**src/rtl/pcie_ltssm_controller.sv**
```systemverilog
// rtl/pcie_ltssm_controller.sv - PCIe LTSSM link training controller (DETECT through L0)
module pcie_ltssm_controller #(
    parameter int TS1_TX_COUNT   = 1024,
    parameter int TS_RX_COUNT    = 8,
    parameter int TS2_POST_COUNT = 16,
    parameter int IDLE_RX_COUNT  = 8,
    parameter int IDLE_TX_COUNT  = 16,
    parameter int TIMEOUT_CYCLES = 3000000
) (
    input  logic       clk,
    input  logic       rst_n,
    input  logic       rx_ts1_valid,
    input  logic       rx_ts2_valid,
    input  logic       rx_ts_link_valid,
    input  logic [4:0] rx_ts_link,
    input  logic       rx_ts_lane_valid,
    input  logic [4:0] rx_ts_lane,
    input  logic       rx_idle_valid,
    input  logic       tx_ts_sent,
    input  logic       tx_idle_sent,
    output logic [1:0] tx_mode,
    output logic       tx_ts_link_valid,
    output logic [4:0] tx_ts_link,
    output logic       tx_ts_lane_valid,
    output logic [4:0] tx_ts_lane,
    output logic [4:0] link_id,
    output logic [4:0] lane_id,
    output logic       link_up,
    output logic [3:0] ltssm_state,
    output logic [7:0] retrain_count
);

    localparam logic [3:0] ST_DETECT        = 4'd0;
    localparam logic [3:0] ST_POLL_ACTIVE   = 4'd1;
    localparam logic [3:0] ST_POLL_CONFIG   = 4'd2;
    localparam logic [3:0] ST_CFG_LW_START  = 4'd3;
    localparam logic [3:0] ST_CFG_LW_ACCEPT = 4'd4;
    localparam logic [3:0] ST_CFG_COMPLETE  = 4'd5;
    localparam logic [3:0] ST_CFG_IDLE      = 4'd6;
    localparam logic [3:0] ST_L0            = 4'd7;

    localparam logic [1:0] MODE_TS1  = 2'd0;
    localparam logic [1:0] MODE_TS2  = 2'd1;
    localparam logic [1:0] MODE_IDLE = 2'd2;

    localparam logic [15:0] TS1_TX_MAX   = 16'(TS1_TX_COUNT);
    localparam logic [15:0] TS_RX_MAX    = 16'(TS_RX_COUNT);
    localparam logic [15:0] TS2_POST_MAX = 16'(TS2_POST_COUNT);
    localparam logic [15:0] IDLE_RX_MAX  = 16'(IDLE_RX_COUNT);
    localparam logic [15:0] IDLE_TX_MAX  = 16'(IDLE_TX_COUNT);
    localparam logic [31:0] TIMER_LAST   = 32'(TIMEOUT_CYCLES - 1);

    // Counters never wrap: they stick at their threshold.
    function automatic logic [15:0] sat_inc(input logic [15:0] v, input logic [15:0] lim);
        return (v >= lim) ? v : v + 16'd1;
    endfunction

    logic [3:0]  state_q, state_d;
    logic [15:0] tx_cnt_q, tx_cnt_d;     // TS1 sent / TS2 post-sent / idle sent
    logic [15:0] rx_cnt_q, rx_cnt_d;     // qualifying TS received / idles received
    logic        seen_q, seen_d;         // first qualifying receive seen in this state
    logic [4:0]  cand_link_q, cand_link_d;
    logic [31:0] timer_q, timer_d;
    logic [1:0]  tx_mode_q, tx_mode_d;
    logic        tx_link_v_q, tx_link_v_d;
    logic [4:0]  tx_link_q, tx_link_d;
    logic        tx_lane_v_q, tx_lane_v_d;
    logic [4:0]  tx_lane_q, tx_lane_d;
    logic [4:0]  link_id_q, link_id_d;
    logic [4:0]  lane_id_q, lane_id_d;
    logic        link_up_q, link_up_d;
    logic [7:0]  retrain_q, retrain_d;

    logic rx_ts;
    logic timer_exp;
    logic pa_recv_ok;
    logic pc_recv_ok;
    logic pair_hit;
    logic lane_hit;
    logic link_lost;
    logic cc_match;

    assign rx_ts      = rx_ts1_valid | rx_ts2_valid;
    assign timer_exp  = (timer_q == TIMER_LAST);
    assign pa_recv_ok = !rx_ts_link_valid && !rx_ts_lane_valid;
    assign pc_recv_ok = rx_ts2_valid && !rx_ts_link_valid && !rx_ts_lane_valid;
    assign pair_hit   = rx_ts1_valid && rx_ts_link_valid && !rx_ts_lane_valid
                        && (rx_cnt_q != 16'd0) && (rx_ts_link == cand_link_q);
    assign lane_hit   = rx_ts1_valid && rx_ts_link_valid && rx_ts_lane_valid
                        && (rx_ts_link == link_id_q);
    assign link_lost  = rx_ts1_valid && !rx_ts_link_valid;
    assign cc_match   = rx_ts2_valid && rx_ts_link_valid && rx_ts_lane_valid
                        && (rx_ts_link == link_id_q) && (rx_ts_lane == lane_id_q);

    // Next-state, counter and output-register computation; exits are checked before timer expiry.
    always_comb begin
        state_d     = state_q;
        tx_cnt_d    = tx_cnt_q;
        rx_cnt_d    = rx_cnt_q;
        seen_d      = seen_q;
        cand_link_d = cand_link_q;
        tx_link_v_d = tx_link_v_q;
        tx_link_d   = tx_link_q;
        tx_lane_v_d = tx_lane_v_q;
        tx_lane_d   = tx_lane_q;
        link_id_d   = link_id_q;
        lane_id_d   = lane_id_q;
        retrain_d   = retrain_q;
        timer_d     = timer_q;
        tx_mode_d   = MODE_TS1;
        link_up_d   = 1'b0;

        case (state_q)
            ST_DETECT: begin
                state_d = ST_POLL_ACTIVE;
            end
            ST_POLL_ACTIVE: begin
                if (tx_ts_sent) tx_cnt_d = sat_inc(tx_cnt_q, TS1_TX_MAX);
                if (rx_ts) rx_cnt_d = pa_recv_ok ? sat_inc(rx_cnt_q, TS_RX_MAX) : 16'd0;
                if (tx_cnt_d >= TS1_TX_MAX && rx_cnt_d >= TS_RX_MAX)
                    state_d = ST_POLL_CONFIG;
                else if (timer_exp)
                    state_d = (rx_cnt_d != 16'd0) ? ST_POLL_CONFIG : ST_DETECT;
            end
            ST_POLL_CONFIG: begin
                if (pc_recv_ok) begin
                    rx_cnt_d = sat_inc(rx_cnt_q, TS_RX_MAX);
                    seen_d   = 1'b1;
                end
                if (tx_ts_sent && seen_q) tx_cnt_d = sat_inc(tx_cnt_q, TS2_POST_MAX);
                if (rx_cnt_d >= TS_RX_MAX && tx_cnt_d >= TS2_POST_MAX)
                    state_d = ST_CFG_LW_START;
                else if (timer_exp)
                    state_d = ST_DETECT;
            end
            ST_CFG_LW_START: begin
                if (pair_hit) begin
                    state_d     = ST_CFG_LW_ACCEPT;
                    link_id_d   = rx_ts_link;
                    tx_link_d   = rx_ts_link;
                    tx_link_v_d = 1'b1;
                end else begin
                    if (rx_ts1_valid && rx_ts_link_valid && !rx_ts_lane_valid) begin
                        // First of a pair, or a mismatch restarting the pair on the new number.
                        cand_link_d = rx_ts_link;
                        rx_cnt_d    = 16'd1;
                    end else if (rx_ts) begin
                        rx_cnt_d = 16'd0;
                    end
                    if (timer_exp) state_d = ST_DETECT;
                end
            end
            ST_CFG_LW_ACCEPT: begin
                if (lane_hit) begin
                    state_d     = ST_CFG_COMPLETE;
                    lane_id_d   = rx_ts_lane;
                    tx_lane_d   = rx_ts_lane;
                    tx_lane_v_d = 1'b1;
                end else if (link_lost) begin
                    state_d = ST_CFG_LW_START;
                end else if (timer_exp) begin
                    state_d = ST_DETECT;
                end
            end
            ST_CFG_COMPLETE: begin
                if (cc_match) begin
                    rx_cnt_d = sat_inc(rx_cnt_q, TS_RX_MAX);
                    seen_d   = 1'b1;
                end else if (rx_ts) begin
                    rx_cnt_d = 16'd0;
                end
                if (tx_ts_sent && seen_q) tx_cnt_d = sat_inc(tx_cnt_q, TS2_POST_MAX);
                if (rx_cnt_d >= TS_RX_MAX && tx_cnt_d >= TS2_POST_MAX)
                    state_d = ST_CFG_IDLE;
                else if (timer_exp)
                    state_d = ST_DETECT;
            end
            ST_CFG_IDLE: begin
                if (rx_ts) begin
                    rx_cnt_d = 16'd0;
                end else if (rx_idle_valid) begin
                    rx_cnt_d = sat_inc(rx_cnt_q, IDLE_RX_MAX);
                    seen_d   = 1'b1;
                end
                if (tx_idle_sent && seen_q) tx_cnt_d = sat_inc(tx_cnt_q, IDLE_TX_MAX);
                if (rx_cnt_d >= IDLE_RX_MAX && tx_cnt_d >= IDLE_TX_MAX)
                    state_d = ST_L0;
                else if (timer_exp)
                    state_d = ST_DETECT;
            end
            ST_L0: begin
                if (rx_ts1_valid) begin
                    state_d   = ST_DETECT;
                    retrain_d = (retrain_q == 8'hFF) ? retrain_q : retrain_q + 8'd1;
                end
            end
            default: begin
                state_d = ST_DETECT;
            end
        endcase

        // Every transition starts the new state with fresh counters.
        if (state_d != state_q) begin
            tx_cnt_d    = 16'd0;
            rx_cnt_d    = 16'd0;
            seen_d      = 1'b0;
            cand_link_d = 5'd0;
        end

        // Timer only runs in the training states 1-6.
        if (state_d != state_q || state_q == ST_DETECT || state_q == ST_L0)
            timer_d = 32'd0;
        else if (!timer_exp)
            timer_d = timer_q + 32'd1;

        // Link/lane fields are advertised only once negotiated in the configuration states.
        if (state_d == ST_DETECT || state_d == ST_POLL_ACTIVE ||
            state_d == ST_POLL_CONFIG || state_d == ST_CFG_LW_START) begin
            tx_link_v_d = 1'b0;
            tx_lane_v_d = 1'b0;
        end

        case (state_d)
            ST_POLL_CONFIG, ST_CFG_COMPLETE: tx_mode_d = MODE_TS2;
            ST_CFG_IDLE, ST_L0:              tx_mode_d = MODE_IDLE;
            default:                         tx_mode_d = MODE_TS1;
        endcase
        link_up_d = (state_d == ST_L0);
    end

    // State, counters and all output registers; reset wins over every other event.
    always_ff @(posedge clk) begin
        if (!rst_n) begin
            state_q     <= ST_DETECT;
            tx_cnt_q    <= 16'd0;
            rx_cnt_q    <= 16'd0;
            seen_q      <= 1'b0;
            cand_link_q <= 5'd0;
            timer_q     <= 32'd0;
            tx_mode_q   <= MODE_TS1;
            tx_link_v_q <= 1'b0;
            tx_link_q   <= 5'd0;
            tx_lane_v_q <= 1'b0;
            tx_lane_q   <= 5'd0;
            link_id_q   <= 5'd0;
            lane_id_q   <= 5'd0;
            link_up_q   <= 1'b0;
            retrain_q   <= 8'd0;
        end else begin
            state_q     <= state_d;
            tx_cnt_q    <= tx_cnt_d;
            rx_cnt_q    <= rx_cnt_d;
            seen_q      <= seen_d;
            cand_link_q <= cand_link_d;
            timer_q     <= timer_d;
            tx_mode_q   <= tx_mode_d;
            tx_link_v_q <= tx_link_v_d;
            tx_link_q   <= tx_link_d;
            tx_lane_v_q <= tx_lane_v_d;
            tx_lane_q   <= tx_lane_d;
            link_id_q   <= link_id_d;
            lane_id_q   <= lane_id_d;
            link_up_q   <= link_up_d;
            retrain_q   <= retrain_d;
        end
    end

    assign tx_mode          = tx_mode_q;
    assign tx_ts_link_valid = tx_link_v_q;
    assign tx_ts_link       = tx_link_q;
    assign tx_ts_lane_valid = tx_lane_v_q;
    assign tx_ts_lane       = tx_lane_q;
    assign link_id          = link_id_q;
    assign lane_id          = lane_id_q;
    assign link_up          = link_up_q;
    assign ltssm_state      = state_q;
    assign retrain_count    = retrain_q;

endmodule

```
**config.mk**
```make
export PLATFORM = asap7
export DESIGN_NAME = pcie_ltssm_controller
export DESIGN_NICKNAME = d
export VERILOG_FILES = /design/src/rtl/pcie_ltssm_controller.sv
export SDC_FILE = /design/constraint.sdc
export NUM_CORES = 1
export LEC_CHECK = 0
export ABC_AREA = 1
export BUFFER_PORTS_ARGS = -buffer_cell BUFx4_ASAP7_75t_R
export CAP_MARGIN = 20
export CORE_MARGIN = 1
export CORE_UTILIZATION = 66
export CORNER = TC
export CTS_BUF_LIST = BUFx16f_ASAP7_75t_R
export DETAILED_ROUTE_END_ITERATION = 8
export PLACE_DENSITY = 0.88
export RECOVER_POWER = 100
export SETUP_SLACK_MARGIN = 15.0
export SYNTH_ARGS = -nofsm -noshare
export SYNTH_HDL_FRONTEND = slang
export SYNTH_SLANG_ARGS = --single-unit
export TNS_END_PERCENT = 30
```
**constraint.sdc**
```tcl
# times in ps, capacitances in fF
create_clock -name clk -period 940 [get_ports clk]
set_input_delay 94 -clock clk [delete_from_list [all_inputs] [get_ports clk]]
set_output_delay 94 -clock clk [all_outputs]
set_load 0.5 [all_outputs]
```
==> flow_summary.ini, run 1 <==
[timing]
tightest_slew_ps = 460
hold_viol = 0
rsz0062_at_grt = false
layout_setup_ws_ps = 283
fin_skew_ps = 4.02
timing.fmax_mhz = 1520
relSlewSlack_pct = -43.7
tns_ps = 0
post-route-min-period_ps = 657
drv_slew = 44
fin_crit_sh_pct = 69.9
timing.final.setup_violations = 0

[cts]
clkTransAtPathRegs_ps = 13
clock_path_buffers = 2
cts_setup_buffers = 0
numCtsBuffers = 9
holdBufCountCts = 0
cts_tree = built
cts.sinks = 91
insertion_delay_ps = 50
clk_root_buffer_cell = BUFx16f
cts_resized = 0
h-tree-depth = 3

[yosys]
netlist_area_um2 = 98.8
synth_seq_cells = 91
netlist_top_cells_count = 101 x INVx1, 91 x DFFHQNx1, 83 x NOR2x1
synth_top_flop_cell = DFFHQNx1
synthTopCellsByArea = DFFHQNx1 27%, NOR3x2 12%, NOR2x1 7.3%
ys_seq_area_share_pct = 26.9
async_flop_share_pct = 0
synth_top_area_share_pct = 26.9
yosysTopAreaCell = DFFHQNx1
syn_avg_cell_area_um2 = 0.131
ys_warn_count = 1
synthDistinctLibCells = 39
syn-num-nets = 773
netlist_instances = 754
yosysMostFrequentCell = INVx1

[place]
gp_congestion = 0.624
portBuffers = 54
hpwl_um = 1280
dp_worst_setup_slack_ps = 398
dpl.cell_count = 868

[die]
start_util_pct = 66.6
die_area_um2 = 203
coreArea_um2 = 148
die_w_um = 14.2
rows = 45
die-height_um = 14.2
ios = 56

[routing]
drc = 0
drt_iter0_drc = 96
ant_nets = 0
wl_per_cell_um = 1.82
dr.pass1.iters = 4
drt-total-wl_um = 1610
via_per_inst = 6.96
num_vias = 6150

[worst_setup_path]
crit_buf_inv = 3
endpoint_kind = flip-flop
path_max_fanout = 43
crit_type = in -> reg
slowest_delay_ps = 175
r2r_start = rx_cnt_q[3]
r2r_slack_ps = 308
cp_common_cell = NOR2x1
crit_family = simple AND/OR/NAND/NOR gates
crit_path_start_kind = primary input
cp_num_cells = 15
cp_cell_sequence = BUFx4 -> INVx1 -> NAND2x1 -> NOR2x1 -> NOR2x1 -> NOR2x2 -> NOR2x1 -> NAND3x1 -> OAI21x1 -> AOI21x1 -> NOR2x2 -> NOR2x1 -> OAI21x1 -> BUFx2 -> NOR3x1
crit_path_end = tx_cnt_q[7]
arrival_ps = 689
slowest_stage = BUFx2
rr_worst_depth = 15
critPathRequiredTime_ps = 972
timing.rr.end = tx_cnt_q[7]
cp-startpoint = rx_ts1_valid

[power_and_ir_drop]
switching_share_pct = 27.9
p_clk_share_pct = 46.2
p_per_area_nw_per_um2 = 2530
pwr-share-comb_pct = 10.8
power_uw = 272
p_seq_share_pct = 43.0
power.internal_uw = 196
p_sw_uw = 76.0
ir_drop_mv = 1.37
leakage_nw = 97.7

[flow_run]
maxCapViolations = 0

[finish]
final_layout_size_suffix_gt1_share_pct = 34.1
multi_input_area_um2 = 63.2
finalNetCount = 808
syn2layout_area_growth_pct = 8.66
n_fill_cell = 687
antennaDiodeCount = 0
layoutNonFillerInstCount = 884
seq_area_um2 = 26.5

[hold_path]
worstHoldPathType = reg -> reg

[global_route]
grt_overflow = 0
track_usage_pct = 10.3
grt_max_degree = 44
grt_pass1_vias = 6046
grt_pass1_wl_um = 2690

[status]
violations = max-slew violations
status = finished with violations
==> layer usage <==
metal | wire (um) | GRT usage [%] | share of wire (%) | up-vias
M6 | 0 | 0 | 0 | 0
M2 | 572 | 21.0 | 36 | 3340
M3 | 873 | 23.1 | 54 | 304
M5 | 44 | 2.60 | 2.7 | 0
M1 | - | - | - | 2452
M7 | 0 | 0 | 0 | -
M4 | 118 | 2.88 | 7.3 | 54
==> state kept, by name, summed over array words and instances (netlist names) <==
signal and count:
tx_ts_link_valid 1, cand_link_q 5, ltssm_state 3, link_up 1, tx_cnt_q 11, seen_q 1, retrain_count 8, rx_cnt_q 16
timer_q 32, lane_id 5, tx_mode 2, link_id 5, tx_ts_lane_valid 1
==> power by group through the flow <==
stage / clock network, mW / logic (mW) / registers, mW
floorplan: 0 / 0.0289 / 0.120
global placement: 0 / 0.0294 / 0.120
detailed placement: 0 / 0.0297 / 0.120
CTS: 0.127 / 0.0298 / 0.117
global route: 0.130 / 0.0305 / 0.117
finish: 0.126 / 0.0294 / 0.117
==> worst min path at each step <==
| stage | to | startpoint | cells past startpoint |
|---|---|---|---|
| after floorplan | retrain_count[4] | retrain_count[4] | 1 |
| after global placement | retrain_count[4] | retrain_count[4] | 1 |
| after detailed placement | retrain_count[4] | retrain_count[4] | 1 |
| after CTS | retrain_count[4] | retrain_count[4] | 1 |
| after global routing | retrain_count[4] | retrain_count[4] | 1 |
| final | retrain_count[4] | retrain_count[4] | 1 |
==> worst register-to-register path, stage delays in order (launching register included) <==
cell	delay, ps
DFFHQNx1	81
NAND2x2	29
NOR2x2	16
NAND2x1	25
NOR2x2	20
NAND2x1	23
AOI21x1	38
AOI21x1	22
NAND2x1	13
NOR2x1	18
NAND2x2	16
NOR2x2	16
NOR2x1	14
OAI21x1	17
BUFx2	175
NOR3x1	94
==> layout make-up <==
cell class                 instances  share of cell area, %
timing repair buffer              57                   5.35
inverter                         113                   4.71
tie                                1                 0.0407
tap                               90                   2.44
clock buffer                       9                   2.69
clock inverter                     7                   1.17
multi-input combinational        516                   58.9
sequential                        91                   24.7
==> logic make-up after synthesis <==
kind of cell | Yosys count | synth area share [%]
flops | 91 | 26.9
buf+inv | 146 | 9.00
xor+xnor | 49 | 7.95
simple gates | 329 | 41.1
other cells | 1 | 0.0443
compound gates | 138 | 15.1
==> metrics by stage <==
step | hold WS [ps] | utilization (%) | cell area, um^2
global route | 54.6 | 72.4 | 107
detailed placement | 53.4 | 69.8 | 104
global placement | 53.1 | 69.8 | 104
CTS | 53.4 | 72.6 | 108
finish | 53.3 | 72.4 | 107
floorplan | 51.4 | - | 98.8
==> placed cells by master, fill, tap and decap left out, drive strengths merged <==
master / synthesis / layout
AND2: 30 / 30
AND3: 24 / 24
AND4: 6 / 6
AND5: 3 / 3
AO21: 30 / 30
AO22: 1 / 1
AO32: 3 / 3
AOI21: 35 / 35
AOI22: 2 / 2
BUF: 33 / 66
CKINVDC: 0 / 2
DFFHQN: 91 / 91
INV: 113 / 118
NAND2: 71 / 71
NAND3: 11 / 11
NOR2: 101 / 101
NOR3: 51 / 51
OA21: 32 / 32
OA211: 7 / 7
OA22: 2 / 2
OAI21: 25 / 25
OAI22: 1 / 1
OR2: 2 / 2
OR3: 23 / 23
OR4: 5 / 5
OR5: 2 / 2
TIELO: 1 / 1
XNOR2: 20 / 20
XOR2: 29 / 29
No activity file was read; power rests on OpenSTA's default activity.
==> run 2, diff against run 1 <==
--- a/config.mk
+++ b/config.mk
@@ -5,15 +5,15 @@
 export SDC_FILE = /design/constraint.sdc
 export NUM_CORES = 1
 export LEC_CHECK = 0
-export ABC_AREA = 1
+export ABC_AREA = 0
 export BUFFER_PORTS_ARGS = -buffer_cell BUFx4_ASAP7_75t_R
 export CAP_MARGIN = 20
 export CORE_MARGIN = 1
-export CORE_UTILIZATION = 66
+export CORE_UTILIZATION = 60
 export CORNER = TC
 export CTS_BUF_LIST = BUFx16f_ASAP7_75t_R
 export DETAILED_ROUTE_END_ITERATION = 8
-export PLACE_DENSITY = 0.88
+export PLACE_DENSITY = 0.82
 export RECOVER_POWER = 100
 export SETUP_SLACK_MARGIN = 15.0
 export SYNTH_ARGS = -nofsm -noshare
==> constraint.sdc (replaced) <==
# times in ps, capacitances in fF
create_clock -name clk -period 666 [get_ports clk]
set_input_delay 66.6 -clock clk [delete_from_list [all_inputs] [get_ports clk]]
set_output_delay 66.6 -clock clk [all_outputs]
set_load 0.5 [all_outputs]
==> run 2 against run 1 <==
- the flow now finishes without violations
- sequential share of layout area rose by 4.1 points
- via count up 1.4%
- non-clock buffer count rose by 1
- final area decreased by 14%
- wire length rose by 3.9%
- setup slack got worse by 180 ps
- flip-flop and latch count stayed put
- worst hold slack gained 0.18 ps
- first-iteration DRC count rose by 49%
- clock-buffer cell count rose by 1
- die area shrank 6.2%
- critical path type is now reg -> reg
- critical endpoint is now timer_q[26]
==> flow_summary.ini, run 2 <==
[yosys]
synthTopCellsByArea = DFFHQNx1 32%, AND4x1 7.3%, AND5x1 5.2%
netlist_top_cells_count = 91 x DFFHQNx1, 60 x AND4x1, 56 x BUFx2
ys_warn_count = 1
ys_seq_area_share_pct = 31.8
syn_avg_cell_area_um2 = 0.125
netlist_instances = 666
synth_top_flop_cell = DFFHQNx1
synth_seq_cells = 91
async_flop_share_pct = 0
yosysMostFrequentCell = DFFHQNx1
netlist_area_um2 = 83.4
synth_top_area_share_pct = 31.8
syn-num-nets = 685
synthDistinctLibCells = 35
yosysTopAreaCell = DFFHQNx1

[worst_setup_path]
rr_worst_depth = 9
r2r_slack_ps = 102
crit_path_start_kind = flip-flop
cp_common_cell = AND5x1
path_max_fanout = 65
cp_cell_sequence = INVx1 -> AND5x1 -> AOI21x1 -> OA21x2 -> OA211x2 -> OR4x1 -> NAND2x1 -> BUFx2 -> AND5x1
critPathRequiredTime_ps = 700
endpoint_kind = flip-flop
r2r_start = rx_cnt_q[0]
slowest_stage = BUFx2
timing.rr.end = timer_q[26]
cp-startpoint = rx_cnt_q[0]
slowest_delay_ps = 87
arrival_ps = 599
crit_type = reg -> reg

[hold_path]
holdCritStartpoint = tx_ts_link_valid
worstHoldPathType = reg -> reg
whs_path_depth = 1
hold_end = tx_ts_link_valid

[cts]
numCtsBuffers = 9
cts.sinks = 91
clkTransAtPathRegs_ps = 13
h-tree-depth = 3
cts_resized = 0
holdBufCountCts = 0
insertion_delay_ps = 50
clock_path_buffers = 2
cts_setup_buffers = 0
clk_root_buffer_cell = BUFx16f
cts_tree = built

[power_and_ir_drop]
leakage_nw = 90.0
ir_drop_mv = 2.23
p_per_area_nw_per_um2 = 4120

[routing]
dr.pass1.iters = 4
routed.top_layer = M5
num_vias = 6239
drt-m2-wl_um = 600
drc = 0
ant_nets = 0
routed-wl-m3_um = 881
via_per_inst = 8.10
wl_per_cell_um = 2.17
routed-wl-m4_um = 154
drt_iter0_drc = 143
drt-total-wl_um = 1670

[timing]
drv_slew = 0
hold_viol = 0
tns_ps = 0
tightest_slew_ps = 263
timing.final.setup_violations = 0
fin_crit_sh_pct = 84.8
timing.fmax_mhz = 1770
relSlewSlack_pct = 17.7
post-route-min-period_ps = 564
rsz0062_at_grt = false
fin_skew_ps = 4.74

[place]
hpwl_um = 1190
portBuffers = 54
gp_congestion = 0.568
dpl.cell_count = 754

[global_route]
grt_pass1_wl_um = 2710
track_usage_pct = 10.7
grt_max_degree = 66
grt_overflow = 0
grt_pass1_vias = 5806

[finish]
final_common_cell = DFFHQNx1
top_regs = timer_q: 32 flops, rx_cnt_q: 16 flops, tx_cnt_q: 11 flops
antennaDiodeCount = 0
largest_reg_flops = 32
n_fill_cell = 682
finalNetCount = 698
syn2layout_area_growth_pct = 10.3
largest_register = timer_q
layoutNonFillerInstCount = 770
final_cell_mix = 91 x DFFHQNx1, 60 x AND4x1, 55 x INVx1
final_layout_size_suffix_gt1_share_pct = 29.1

[die]
die-height_um = 13.8
ios = 56
die_area_um2 = 190
die_w_um = 13.8
start_util_pct = 61.3
rows = 43
coreArea_um2 = 136

[flow_run]
maxCapViolations = 0

[status]
status = complete, no violations
==> run 2: cell types whose count changed in the layout (fill, tap and decap cells not counted), moves of 17 or more <==
cell,change
OA21x2,-23
NOR2x1,-41
NOR2x2,-17
NOR3x2,-40
NAND2x1,-35
INVx1,-50
AND4x1,+54
OR4x1,+17
AND5x1,+34
AOI21x1,-22
OR2x2,+18
==> run 2: worst max-delay path by stage <==
| stage | endpoint | cells past startpoint |
|---|---|---|
| final | timer_q[26] | 9 |
| after global routing | timer_q[21] | 9 |
| after CTS | timer_q[13] | 9 |
| after detailed placement | timer_q[0] | 10 |
| after global placement | timer_q[26] | 10 |
| after floorplan | timer_q[31] | 9 |
==> run 2: cells by family (layout without fill, tap and decap cells) <==
| logic type | count (synthesis) | after routing | synth area share [%] |
|---|---|---|---|
| AND/OR/NAND/NOR | 316 | 316 | 36.8 |
| buffers and inverters | 111 | 129 | 7.78 |
| AO/OA/AOI/OAI | 98 | 98 | 14.1 |
| flip-flops | 91 | 91 | 31.8 |
| XOR/XNOR | 48 | 48 | 9.25 |
| adder cells (fa/ha/maj) | 1 | 1 | 0.157 |
| other | 1 | 1 | 0.0524 |
==> run 2: final cells by class <==
class                   instances  area (um^2)  area share [%]
clock buffers                  10         3.21            3.49
clock inverters                 6         1.11            1.20
inverters                      55         2.41            2.62
multi-input cells             463         50.3            54.7
flip-flops and latches         91         26.5            28.9
well taps                      86         2.51            2.73
tie cells                       1       0.0437          0.0476
repair buffers                 58         5.83            6.34
==> run 2: routing by layer <==
layer / vias up / global-route usage (%)
M1: 2441 / -
M2: 3390 / 23.0
M3: 358 / 23.2
M4: 50 / 3.13
M5: 0 / 2.08
M6: 0 / 0
M7: - / 0
==> run 2: critical path, delay by kind of cell (launching register included) <==
family	cells	cell delay, ps
flops	1	78
buf+inv	2	142
simple gates	4	214
compound gates	3	75
==> run 2: through the flow <==
step / hold slack (ps) / setup slack, ps / power [mW] / utilization [%] / area [um^2]
final: 53.4 / 102 / 0.379 / 67.6 / 92.0
after global routing: 55.4 / 84.9 / 0.387 / 67.6 / 92.0
after CTS: 54.1 / 158 / 0.380 / 67.6 / 92.0
after detailed placement: 54.1 / 148 / 0.197 / 64.5 / 87.7
after global placement: 53.0 / 153 / 0.197 / 64.5 / 87.7
after floorplan: 51.7 / 194 / 0.192 / - / 83.4
==> run 2: power by group <==
| part | internal (mW) | switching (mW) |
|---|---|---|
| clock network | 0.110 | 0.0760 |
| logic | 0.0114 | 0.0161 |
| registers | 0.164 | 0.00182 |
